[config.mk]
export PLATFORM = ihp-sg13g2
export DESIGN_NAME = count_monitor
export DESIGN_NICKNAME = d
export VERILOG_FILES = /design/src/rtl/count_monitor_pkg.sv /design/src/rtl/sync_2ff.sv /design/src/rtl/count_monitor.sv
export SDC_FILE = /design/constraint.sdc
export NUM_CORES = 1
export LEC_CHECK = 0
export ABC_AREA = 1
export BUFFER_PORTS_ARGS = -buffer_cell sg13g2_buf_2
export CAP_MARGIN = 5
export CORE_UTILIZATION = 55
export DETAILED_ROUTE_END_ITERATION = 6
export GPL_TIMING_DRIVEN = 0
export PLACE_DENSITY = 0.78
export SETUP_SLACK_MARGIN = 0.4
export SKIP_CTS_REPAIR_TIMING = 1
export SLEW_MARGIN = 25
export SYNTH_ARGS = -nofsm -noshare
export SYNTH_HDL_FRONTEND = slang
export SYNTH_SLANG_ARGS = --single-unit
export TNS_END_PERCENT = 100
[constraint.sdc]
create_clock -name clk -period 2.2 [get_ports clk]
set_clock_uncertainty 0.05 [all_clocks]
set_input_delay 0.66 -clock clk [delete_from_list [all_inputs] [get_ports clk]]
set_output_delay 0.66 -clock clk [all_outputs]
set_load 0.01 [all_outputs]
[src/rtl/count_monitor_pkg.sv]
// Shared types and constants for the ripple-counter monitor.
package count_monitor_pkg;

  typedef enum logic {
    S_INIT  = 1'b0,
    S_TRACK = 1'b1
  } state_t;

  localparam int SYNC_STAGES  = 2;
  localparam int STEP_TOTAL_W = 16;

  // Width of a counter that must reach n-1; never narrower than one bit.
  function automatic int stab_w(input int n);
    return (n > 1) ? $clog2(n) : 1;
  endfunction

endpackage

[src/rtl/sync_2ff.sv]
// Two-flop synchronizer, one independent chain per bit, synchronous active-high reset.
module sync_2ff #(
  parameter int WIDTH = 4
) (
  input  logic             clk,
  input  logic             rst,
  input  logic [WIDTH-1:0] d,
  output logic [WIDTH-1:0] q
);

  logic [WIDTH-1:0] meta;

  // NOTE: sequential state uses non-blocking assignments so every flop samples pre-edge values.
  always_ff @(posedge clk) begin
    if (rst) begin
      meta <= '0;
      q    <= '0;
    end else begin
      meta <= d;
      q    <= meta;
    end
  end

endmodule

[src/rtl/count_monitor.sv]
// Ripple-counter monitor: synchronize, stability-filter, commit and classify each change.
// Optional macro COUNT_MONITOR_STATS_EN adds the 16-bit step_total output. STABLE_CYCLES >= 1.
module count_monitor
  import count_monitor_pkg::*;
#(
  parameter int WIDTH         = 4,
  parameter int STABLE_CYCLES = 2
) (
  input  logic             clk,
  input  logic             rst,
  input  logic [WIDTH-1:0] cnt_in,
  input  logic             clr_err,
  output logic [WIDTH-1:0] cnt_out,
  output logic             cnt_valid,
  output logic             step_pulse,
  output logic             dir,
  output logic             wrap_pulse,
  output logic             skip_err
`ifdef COUNT_MONITOR_STATS_EN
  ,
  output logic [STEP_TOTAL_W-1:0] step_total
`endif
);

  localparam int             SW       = stab_w(STABLE_CYCLES);
  localparam logic [SW-1:0]  STAB_MAX = SW'(STABLE_CYCLES - 1);
  localparam logic [WIDTH-1:0] CNT_MAX = {WIDTH{1'b1}};

  logic [WIDTH-1:0]       s;
  logic [WIDTH-1:0]       prev;
  logic [SW-1:0]          stab_cnt;
  logic [SYNC_STAGES:0]   fill;
  logic                   stable_pair;
  logic                   commit;

  state_t                 state, state_nxt;
  logic [WIDTH-1:0]       cnt_nxt;
  logic [WIDTH-1:0]       cnt_inc, cnt_dec;
  logic                   valid_nxt, dir_nxt, step_nxt, wrap_nxt, set_err, err_nxt;

  sync_2ff #(.WIDTH(WIDTH)) u_sync (
    .clk (clk),
    .rst (rst),
    .d   (cnt_in),
    .q   (s)
  );

  // The reset-cleared sync and prev flops hold no real sample; fill tracks when
  // prev first carries a post-reset value so zeros left by reset never qualify.
  assign stable_pair = (s == prev) && fill[SYNC_STAGES];
  assign commit      = stable_pair && (stab_cnt == STAB_MAX) &&
                       ((s != cnt_out) || (state == S_INIT));

  // NOTE: every flop, including the sample pipeline, is reset so a mid-run reset drops pending work.
  always_ff @(posedge clk) begin
    if (rst) begin
      prev     <= '0;
      stab_cnt <= '0;
      fill     <= '0;
    end else begin
      prev <= s;
      fill <= {fill[SYNC_STAGES-1:0], 1'b1};
      if (!stable_pair)
        stab_cnt <= '0;
      else if (stab_cnt != STAB_MAX)
        stab_cnt <= stab_cnt + 1'b1;
    end
  end

  assign cnt_inc = cnt_out + WIDTH'(1);
  assign cnt_dec = cnt_out - WIDTH'(1);

  // NOTE: every combinational output gets a default first so no latch is inferred.
  always_comb begin
    state_nxt = state;
    cnt_nxt   = cnt_out;
    valid_nxt = cnt_valid;
    dir_nxt   = dir;
    step_nxt  = 1'b0;
    wrap_nxt  = 1'b0;
    set_err   = 1'b0;
    case (state)
      S_INIT: begin
        if (commit) begin
          cnt_nxt   = s;
          valid_nxt = 1'b1;
          state_nxt = S_TRACK;
        end
      end
      S_TRACK: begin
        if (commit) begin
          cnt_nxt = s;
          if (s == cnt_inc) begin
            step_nxt = 1'b1;
            dir_nxt  = 1'b1;
            wrap_nxt = (cnt_out == CNT_MAX);
          end else if (s == cnt_dec) begin
            step_nxt = 1'b1;
            dir_nxt  = 1'b0;
            wrap_nxt = (cnt_out == '0);
          end else begin
            set_err = 1'b1;
          end
        end
      end
      default: state_nxt = S_INIT;
    endcase
    err_nxt = set_err | (skip_err & ~clr_err);
  end

  always_ff @(posedge clk) begin
    if (rst) begin
      state      <= S_INIT;
      cnt_out    <= '0;
      cnt_valid  <= 1'b0;
      dir        <= 1'b0;
      step_pulse <= 1'b0;
      wrap_pulse <= 1'b0;
      skip_err   <= 1'b0;
    end else begin
      state      <= state_nxt;
      cnt_out    <= cnt_nxt;
      cnt_valid  <= valid_nxt;
      dir        <= dir_nxt;
      step_pulse <= step_nxt;
      wrap_pulse <= wrap_nxt;
      skip_err   <= err_nxt;
    end
  end

`ifdef COUNT_MONITOR_STATS_EN
  always_ff @(posedge clk) begin
    if (rst)
      step_total <= '0;
    else if (step_nxt)
      step_total <= step_total + 1'b1;
  end
`endif

endmodule

# ---- Word level (Yosys, flattened, before mapping)
# Index checks and enable logic that the tools add are counted.
dict set report op_classes {
  n_eq_ne 5
  muxes 15
  reduce_logical 10
  bitwise 6
  add_sub_neg 3
}
# cell count
set op_table {}
lappend op_table {{$mux W1} 14}
lappend op_table {{$eq A4 B4 Y1} 3}
lappend op_table {{$add A4 B1 Y4 const B} 1}
lappend op_table {{$eq A4 B4 Y1 const B} 1}
lappend op_table {{$logic_not A4 Y1} 1}
lappend op_table {{$mux W4} 1}
lappend op_table {{$ne A4 B4 Y1} 1}
lappend op_table {{$not A1 Y1} 4}
lappend op_table {{$sub A4 B1 Y4 const B} 1}
lappend op_table {{$logic_and A1 B1 Y1} 3}
lappend op_table {{$reduce_and A3 Y1} 1}
lappend op_table {{$reduce_or A3 Y1} 1}
lappend op_table {{$reduce_and A2 Y1} 1}
lappend op_table {{$reduce_bool A2 Y1} 1}
lappend op_table {{$reduce_or A2 Y1} 1}
lappend op_table {{$add A1 B1 Y1 const B} 1}
lappend op_table {{$and A1 B1 Y1} 1}
lappend op_table {{$logic_or A1 B1 Y1} 1}
lappend op_table {{$or A1 B1 Y1} 1}
dict set report word_totals {
  output_inout_bits 9
  input_bits 7
  ff_bits 26
  wordCells 52
}

# ---- Depth between registers and ports, before layout
# Gate-level depths: netlist of run 1.
dict set report logic_depth {
  ltp_word 7
  ltp_mapped 9
  ltp_nobuf 9
}

# ---- By module
# From an unflattened synthesis of run 1, not the netlist that was laid out.
dict set report hier_totals {
  cells_unflattened 129
  hier_area_um2 2131.9
}
# mod area_per_inst_um2 n_inst cells_each seq_area_each_um2
set by_module_without_submodules {}
lappend by_module_without_submodules {count_monitor 1631.1 1 104 881.8}
lappend by_module_without_submodules {sync_2ff 500.8 1 25 391.9}

# ---- Least setup slack after synthesis of run 1
# No wires, ideal clock.
dict set report synth_timing {
  kind {input-to-reg}
  start {input port rst}
  end {register cnt_out[0]}
  path_buffers 1
  setup_time_ns 0.130
  path_stages 2
  required_time_ns 2.020
  arrival_time_ns 0.889
  setup_slack_ns 1.132
  cell_sequence {buf_1 nor3_1}
}
# element line_no
set synth_rtl {}
lappend synth_rtl {{start, declared} count_monitor.sv:10} ;# input logic rst,
lappend synth_rtl {{end signal, assigned} count_monitor.sv:122} ;# cnt_out <= cnt_nxt;
lappend synth_rtl {{end, declared} count_monitor.sv:13} ;# output logic [WIDTH-1:0] cnt_out,
# No word-level cell between the ends.

# ---- Worst setup path after layout of run 1
dict set report layout_timing {
  start {register cnt_out[0]}
  end {output port cnt_out[0]}
}
# No word-level cell between the ends.

==> impl_results.md, run 1 <==
- Tap cells: 0
- Overall routing resource usage: 5.20%
- Routed WL: 3110 µm
- Slowest library cell on the worst path: dfrbpq_1
- Library cells used by synthesis: 22
- Overall power: 823 µW
- Tcrit/Tclk final: 59.8%
- Largest net degree at the start of global routing: 9
- Most frequent cell after synthesis: dfrbpq_1
- Crit path kind: flop to primary output
- # DRC: 0
- Buffers on Ports: 15
- Max-fanout violation count: 0
- Largest stage delay, worst path: 0.28 ns
- Worst vdd ir: 3.81 mV
- Initial Utilization: 56.9%
- Achievable Freq: 0.760 GHz
- Share of layout cells above drive strength 1: 16.2%
- FP Rows: 16
- Cell family with most CP delay: flip-flops
- Die W: 97.3 µm
- Util after Layout: 67.3%
- Core area: 0.00374 mm²
- Via count of the first global-routing pass: 852
- Crit end category: primary output
- Slew headroom: 91.4%
- Die area: 0.00946 mm²
- Setup crit start kind: flop
- Largest cells by area after synthesis: dfrbpq_1, nor2_1, nor2b_1
- Clock root buffer: buf_2
- Syn Area/Cell: 17.2 µm²
- Synth Cell Area: 0.00213 mm²
- Worst endpoint required time: 1.49 ns
- Ports: 16
- Mean routed wirelength per cell: 18.0 µm
- Minimum clock period: 1.32 ns
- First-pass DRT Iterations: 4
- CTS max path bufs: 2
- P_leak: 0.0853 µW
- Max-Cap Viols: 0
- Most instantiated cells after synthesis: dfrbpq_1, nor2_1, nand2_1, nor2b_1, inv_1
- Top FF cell, synth: dfrbpq_1
- Final hold vios: 0
- Die height: 97.3 µm
- Overflow after GRT: 0
- Synth top area share: 59.7%
- Iter 0 DRT Violations: 80
- Routed Antenna Nets: 0
- Vias per inst: 4.95
- Fin Setup TNS: 0 ns
- Synthesized instance count: 124
- First-pass GRT wire length: 5220 µm
- YS warnings: 1
- Initial antenna violation count: 0
- Clock sinks: 26
- Via Count: 857
- Skew-Pair Late Insertion Delay: 0.21 ns
- Worst hold-check path type: flop to flop
- Least-Margin Pin Slew: 0.215 ns
- Critical path arrival: 0.61 ns
- Worst Path Max Fanout: 6
- Pwr dens: 326 mW/mm²
- Synth-to-layout area growth: 18.2%
- DP HPWL: 2440 µm
- H-Tree Depth: 2
- Sequential element share of the synthesized area: 59.7%
- Crit-path cells: buf_2
- Final #Nets: 180
- CTS buffer count: 5
- Finish-stage setup viols: 0
- Clock slew at reported path FFs: 0.07 ns
- Final Max Slew Viols: 0
- # diodes: 0
- Placer Congestion: 0.455
- Number of buffers and inverters on the critical path: 1
- Post-synth top area cell: dfrbpq_1
- Yosys reg bits: 26
- CTS tree: done
- RSZ-0062 raised after global routing: false
- Status: complete, no violations
## per-layer routing
metal,wire length (µm),GRT usage [%],vias up
Metal5,0,0,-
Metal2,1850,14.7,368
Metal4,44,0.0529,0
Metal1,-,-,476
Metal3,1210,7.11,13
## power breakdown
part	internal (µW)	switching, µW
clock	48.4	92.3
combinational	14.8	18.5
sequential	644	4.10
total	708	115
## state kept, by name, summed over array words and instances, names as in the netlist
name / flops
u_sync.meta: 4
step_pulse: 1
cnt_out: 4
skip_err: 1
stab_cnt: 1
fill: 3
wrap_pulse: 1
u_sync.q: 4
cnt_valid: 1
state: 1
dir: 1
prev: 4
## cell usage in the layout (no fill, tap or decap), drive strengths merged
master | synthesis | layout
a22oi | 1 | 1
and3 | 1 | 1
xor2 | 3 | 3
o21ai | 1 | 1
nor2 | 24 | 24
nand2 | 16 | 16
xnor2 | 5 | 5
tiehi | 1 | 26
nand3b | 1 | 1
a21oi | 3 | 3
nand3 | 5 | 5
dfrbpq | 26 | 26
inv | 11 | 13
nor2b | 16 | 16
nand2b | 1 | 1
nor3 | 7 | 7
buf | 2 | 24
## layout make-up
cell class                 instances  area [µm²]
sequential                        26        1270
fill                             189        1220
multi-input combinational         84         767
tie                               26         189
timing repair buffer              17         151
inverter                          11        68.9
clock buffer                       5        45.4
buffer                             2        14.5
clock inverter                     2        10.9
## logic make-up after synthesis
logic type / synth area share, %
other: 0.340
AOI/OAI and AO/OA: 2.21
xor gates and xnor gates: 5.45
buffers and inverters: 3.91
and+or+nand+nor: 28.3
DFF: 59.7
## through the flow
stage / hold WS [ns] / setup WS, ns / std cells / area, µm²
floorplan: 0.196 / 1.13 / 149 / 2310
global placement: 0.198 / 0.991 / 164 / 2450
detailed placement: 0.198 / 0.892 / 166 / 2460
CTS: 0.217 / 0.873 / 173 / 2520
global route: 0.233 / 0.791 / 173 / 2520
finish: 0.217 / 0.884 / 173 / 2520
## worst paths after layout
check                                    start          end  slack [ns]  cells past startpoint
worst max-delay path                cnt_out[0]   cnt_out[0]        0.88                      1
worst min-delay path            u_sync.meta[0]  u_sync.q[0]        0.22                      1
worst max register to register     u_sync.q[2]          dir        0.94                      7
worst min register to register  u_sync.meta[0]  u_sync.q[0]        0.22                      1
Power figures use the tool's default switching activity.
==> run 2, diff against run 1 <==
- ABC_AREA: 1 -> 0
- clock period: 2.2 -> 1.4 ns (I/O delays scaled with it)
==> impl_results.md, run 2 <==
- Status: complete, no violations
- H-Tree Depth: 2 (unchanged)
- Max-fanout violation count: 0 (unchanged)
- Die area: 0.00951 mm² (+0.55%)
- Most instantiated cells after synthesis: dfrbpq_1, nor2b_1, and2_1, inv_1, o21ai_1
- Crit end category: flop
- Via Count: 915 (+6.8%)
- Fin Setup TNS: 0 ns (unchanged)
- Layout fillers: 162 (-14%)
- Largest stage delay, worst path: 0.21 ns (-0.07 ns)
- Buffers on Ports: 15 (unchanged)
- Placer Congestion: 0.455 (about the same)
- FP Rows: 16 (unchanged)
- Via count of the first global-routing pass: 869 (+2.0%)
- DP HPWL: 2190 µm (-10%)
- Mean routed wirelength per cell: 19.1 µm (+6.3%)
- CTS buffer count: 5 (unchanged)
- Syn Area/Cell: 19.2 µm² (+12%)
- Worst hold-check path type: flop to flop
- Slowest library cell on the worst path: dfrbpq_1
- Slew headroom: 93.2% (+1.8 points)
- Routed Antenna Nets: 0 (unchanged)
- Routed WL: 3360 µm (+8.1%)
- # diodes: 0 (unchanged)
- Clock root buffer: buf_2
- Final #Nets: 182 (+1.1%)
- Ports: 16 (unchanged)
- Crit-path cells: buf_8 -> buf_16 -> xor2_1 -> a21oi_1 -> o21ai_1 -> o21ai_1 -> and2_1 -> a21o_1
- First-pass GRT wire length: 5010 µm (-4.0%)
- Tcrit/Tclk final: 87.6%
- Achievable Freq: 0.815 GHz
- Largest net degree at the start of global routing: 9 (unchanged)
- P_leak: 0.0794 µW (-6.9%)
- Tap cells: 0 (unchanged)
- Yosys reg bits: 26 (unchanged)
- Initial Utilization: 57.4% (+0.48 points)
- Pwr dens: 475 mW/mm² (+45%)
- Die W: 97.5 µm (+0.27%)
- Top FF cell, synth: dfrbpq_1
- Library cells used by synthesis: 28 (+27%)
- First-pass DRT Iterations: 4 (unchanged)
- Minimum clock period: 1.23 ns
- Worst Path Max Fanout: 5 (-1)
- Clock slew at reported path FFs: 0.08 ns (about the same)
- Number of buffers and inverters on the critical path: 2 (+1)
- Finish-stage setup viols: 0 (unchanged)
- Metal4 GRT Util: 0% (-0.053 points)
- Overall routing resource usage: 4.96% (-0.24 points)
- Most frequent cell after synthesis: dfrbpq_1
- Critical path arrival: 1.28 ns (+0.67 ns)
- Share of layout cells above drive strength 1: 25.6% (+9.4 points)
- Worst vdd ir: 3.09 mV (-19%)
- Skew-Pair Late Insertion Delay: 0.21 ns (about the same)
- CTS max path bufs: 2 (unchanged)
- Commonest non-fill, non-tap cells in the layout: tiehi, buf_2, dfrbpq_1
- Overflow after GRT: 0 (unchanged)
- YS warnings: 1 (unchanged)
- Synth-to-layout area growth: 29.5%
- Max-Cap Viols: 0 (unchanged)
- CTS tree: done
- Vias per inst: 5.20 (+4.9%)
- Final hold vios: 0 (unchanged)
- Least-Margin Pin Slew: 0.170 ns (-0.0452 ns)
- Clock sinks: 26 (unchanged)
- CP dominant cell by count: o21ai_1
- FF+latch area: 0.00128 mm² (+0.85%)
- RSZ-0062 raised after global routing: true
- Post-synth top area cell: dfrbpq_1
- Crit path kind: flop to flop
- Synth top area share: 59.2% (-0.50 points)
- Placed instance count: 155 (-6.6%)
- Core area: 0.00374 mm² (unchanged)
- Final Max Slew Viols: 0 (unchanged)
- Sequential element share of the synthesized area: 59.2% (-0.50 points)
- Setup crit start kind: flop
- Final non-filler cell total: 176 (+1.7%)
- Leading cell type in the layout, fill and taps excluded: tiehi
- Cell family with most CP delay: compound AO/OA/AOI/OAI gates
- # DRC: 0 (unchanged)
- Worst endpoint required time: 1.45 ns (-0.04 ns)
- Area of the multi-input gates: 787 µm² (+2.6%)
- Global route hottest layer: Metal2
- GR Metal2 Demand/Resource: 13.4% (-1.2 points)
- Iter 0 DRT Violations: 54 (-33%)
- Synthesized instance count: 112 (-9.7%)
- GR Layer Usage Metal3: 7.22% (+0.12 points)
- Initial antenna violation count: 0 (unchanged)
- Synth Cell Area: 0.00215 mm² (+0.85%)
- Die height: 97.5 µm (+0.27%)
- Largest cells by area after synthesis: dfrbpq_1, nor2b_1, mux2_2
run 2: cell types whose count changed in the layout (fill, tap and decap cells not counted), sizes merged, moves of 4 or more:
| cell | change |
|---|---|
| nor2 | -19 |
| o21ai | +5 |
| and2 | +7 |
| inv | -5 |
| mux2 | +4 |
| nand2 | -14 |
| buf | +18 |
run 2: metrics by stage:
stage / worst slack, ns / utilization [%] / area [µm²] / hold WS [ns] / power, µW
after floorplan: 0.275 / - / 2340 / 0.196 / 1080
after global placement: 0.190 / 66.0 / 2470 / 0.198 / 1090
after detailed placement: 0.0665 / 66.6 / 2490 / 0.200 / 1090
after CTS: 0.155 / 68.3 / 2560 / 0.218 / 1310
after global routing: 0.0794 / 74.3 / 2780 / 0.228 / 1360
final: 0.173 / 74.3 / 2780 / 0.213 / 1320
run 2: path summary, 6_finish.rpt:
check,startpoint,to,slack (ns),depth (start not counted)
min reg2reg,fill[0],fill[1],0.21,1
max,u_sync.q[2],skip_err,0.17,8
max reg2reg,u_sync.q[2],skip_err,0.17,8
min,fill[0],fill[1],0.21,1
run 2: area by class of cell:
class                      count  share of cell area, %
sequential                    26                   46.2
timing repair buffer          31                   12.8
clock inverter                 2                  0.391
multi-input combinational     74                   28.3
tie                           26                   6.78
buffer                         5                   2.54
inverter                       6                   1.17
clock buffer                   6                   1.89
run 2: cell families (layout without fill, tap and decap cells):
family,Yosys count,after routing,synth area share (%)
AO/OA/AOI/OAI,12,12,5.31
XOR/XNOR,8,8,5.40
buffers and inverters,11,50,4.39
flip-flops,26,26,59.2
multiplexers,4,4,3.71
other,1,26,0.338
AND/OR/NAND/NOR,50,50,21.6
run 2: per-layer routing:
layer | wire length, µm | vias up
Metal2 | 1980 | 415
Metal1 | - | 486
Metal5 | 0 | -
Metal4 | 87 | 0
Metal3 | 1300 | 14
run 2: power breakdown:
| group | total [µW] | internal, µW | switching, µW |
|---|---|---|---|
| clock | 240 | 84.2 | 155 |
| combinational | 63.0 | 32.1 | 30.9 |
| sequential | 1020 | 1010 | 6.50 |
| total | 1320 | 1130 | 193 |
==> run 3, diff against run 2 <==
- CORE_UTILIZATION: 55 -> 50
- PLACE_DENSITY: 0.78 -> 0.75
- RECOVER_POWER: unset -> 25
- clock period: 1.4 -> 1.1 ns (I/O delays scaled with it)
==> impl_results.md, run 3 (synthesized netlist as in run 2, its figures left out) <==
- Pwr dens: 578 mW/mm² (+22%)
- Critical path arrival: 1.32 ns (+0.04 ns)
- Via count of the first global-routing pass: 837 (-3.7%)
- Final hold vios: 0 (unchanged)
- Largest stage delay, worst path: 0.24 ns (+0.03 ns)
- Worst vdd ir: 2.89 mV (-6.2%)
- Final #Nets: 188 (+3.3%)
- Slowest library cell on the worst path: dfrbpq_2
- Tcrit/Tclk final: 116% (+28 points)
- Synth-to-layout area growth: 36.0%
- Skew-Pair Late Insertion Delay: 0.22 ns (about the same)
- Util after Layout: 74.1% (-0.24 points)
- Status: complete, but fails checks
- Placed instance count: 155 (unchanged)
- Worst hold-check path type: input port to flop
- Largest net degree at the start of global routing: 9 (unchanged)
- Minimum clock period: 1.28 ns (+0.0501 ns)
- Max-fanout violation count: 0 (unchanged)
- P_leak: 0.0878 µW (+11%)
- Via Count: 964 (+5.4%)
- Achievable Freq: 0.783 GHz (-3.9%)
- DP HPWL: 2260 µm (+3.2%)
- Fin Setup TNS: -1.09 ns (-1.09 ns)
- Mean routed wirelength per cell: 20.9 µm (+9.7%)
- Buffers on Ports: 15 (unchanged)
- Ports: 16 (unchanged)
- Iter 0 DRT Violations: 77 (+43%)
- Routed Antenna Nets: 0 (unchanged)
- Overall routing resource usage: 4.73% (-0.22 points)
- Crit-path cells: xnor2_1 -> nand3_1 -> or2_1 -> buf_8 -> or3_1 -> nor2_2 -> a21o_1
- Worst Path Max Fanout: 6 (+1)
- First-pass GRT wire length: 4820 µm (-3.9%)
- Clock sinks: 26 (unchanged)
- Share of layout cells above drive strength 1: 25.8% (+0.26 points)
- Overflow after GRT: 0 (unchanged)
- # diodes: 0 (unchanged)
- First-pass DRT Iterations: 4 (unchanged)
- Cell family with most CP delay: simple AND/OR/NAND/NOR gates
- Tap cells: 0 (unchanged)
- Setup ws final: -0.177 ns (-0.350 ns)
- Number of buffers and inverters on the critical path: 1 (-1)
- Setup crit start kind: flop
- Final non-filler cell total: 182 (+3.4%)
- RSZ-0062 raised after global routing: true
- Initial antenna violation count: 0 (unchanged)
- Commonest non-fill, non-tap cells in the layout: tiehi, buf_1, dfrbpq_1
- CTS max path bufs: 2 (unchanged)
- Slew headroom: 92.5% (-0.71 points)
- # DRC: 0 (unchanged)
- Finish-stage setup viols: 8 (+8)
- Clock slew at reported path FFs: 0.07 ns (about the same)
- Failing checks: negative setup slack
- Place WS: -0.131 ns (-0.198 ns)
- Crit end category: flop
- Final Max Slew Viols: 0 (unchanged)
- Clock root buffer: buf_2
- Initial Utilization: 54.5% (-3.0 points)
- Die W: 101 µm (+3.1%)
- Worst endpoint required time: 1.14 ns (-0.31 ns)
- Core area: 0.00395 mm² (+5.4%)
- CTS tree: done
- Leading cell type in the layout, fill and taps excluded: tiehi
- Least-Margin Pin Slew: 0.188 ns (+0.0178 ns)
- CTS buffer count: 5 (unchanged)
- Max-Cap Viols: 0 (unchanged)
- FP Rows: 16 (unchanged)
- Routed WL: 3810 µm (+13%)
- H-Tree Depth: 2 (unchanged)
- Vias per inst: 5.30 (+1.9%)
- Die height: 101 µm (+3.1%)
- Die area: 0.0101 mm² (+6.4%)
- Placer Congestion: 0.455 (about the same)
- Crit path kind: flop to flop
- Overall power: 1690 µW (+28%)
==> run 3: final cells by class <==
| class | count | area (µm²) |
|---|---|---|
| clock inverter | 2 | 10.9 |
| sequential | 26 | 1290 |
| buffer | 5 | 85.3 |
| multi-input combinational | 74 | 795 |
| clock buffer | 6 | 52.6 |
| timing repair buffer | 37 | 474 |
| inverter | 6 | 32.7 |
| fill | 162 | 1020 |
| tie | 26 | 189 |
==> run 3: per-layer routing <==
metal,up-vias,wire length (µm),GRT usage [%]
Metal1,500,-,-
Metal2,411,2030,13.1
Metal3,51,1410,6.41
Metal4,2,365,0.297
Metal5,-,7,0
==> run 3: path summary, 6_finish.rpt <==
kind,from,cells after the start,slack (ns),endpoint
setup / recovery,u_sync.q[1],7,-0.18,skip_err
setup reg to reg,u_sync.q[1],7,-0.18,skip_err
hold reg to reg,u_sync.meta[3],1,0.22,u_sync.q[3]
hold / removal,cnt_in[2],2,0.21,u_sync.meta[2]
==> run 3: through the flow <==
stage | instance area [µm²] | hold WS, ns
after global routing | 2920 | 0.178
after CTS | 2580 | 0.212
after global placement | 2500 | 0.197
final | 2920 | 0.214
after floorplan | 2360 | 0.195
after detailed placement | 2520 | 0.200
==> run 3: where the power goes <==
part / switching [µW] / total, µW / internal [µW]
Combinational: 42.5 / 88.0 / 45.5
Clock: 197 / 304 / 107
Sequential: 8.36 / 1300 / 1290
Total: 248 / 1690 / 1440
==> run 3: worst reg2reg max path: stages (launching register included) <==
cell      delay [ns]
dfrbpq_2        0.24
xnor2_1         0.12
nand3_1         0.13
or2_1           0.15
buf_8           0.09
or3_1           0.18
nor2_2          0.08
a21o_1          0.12
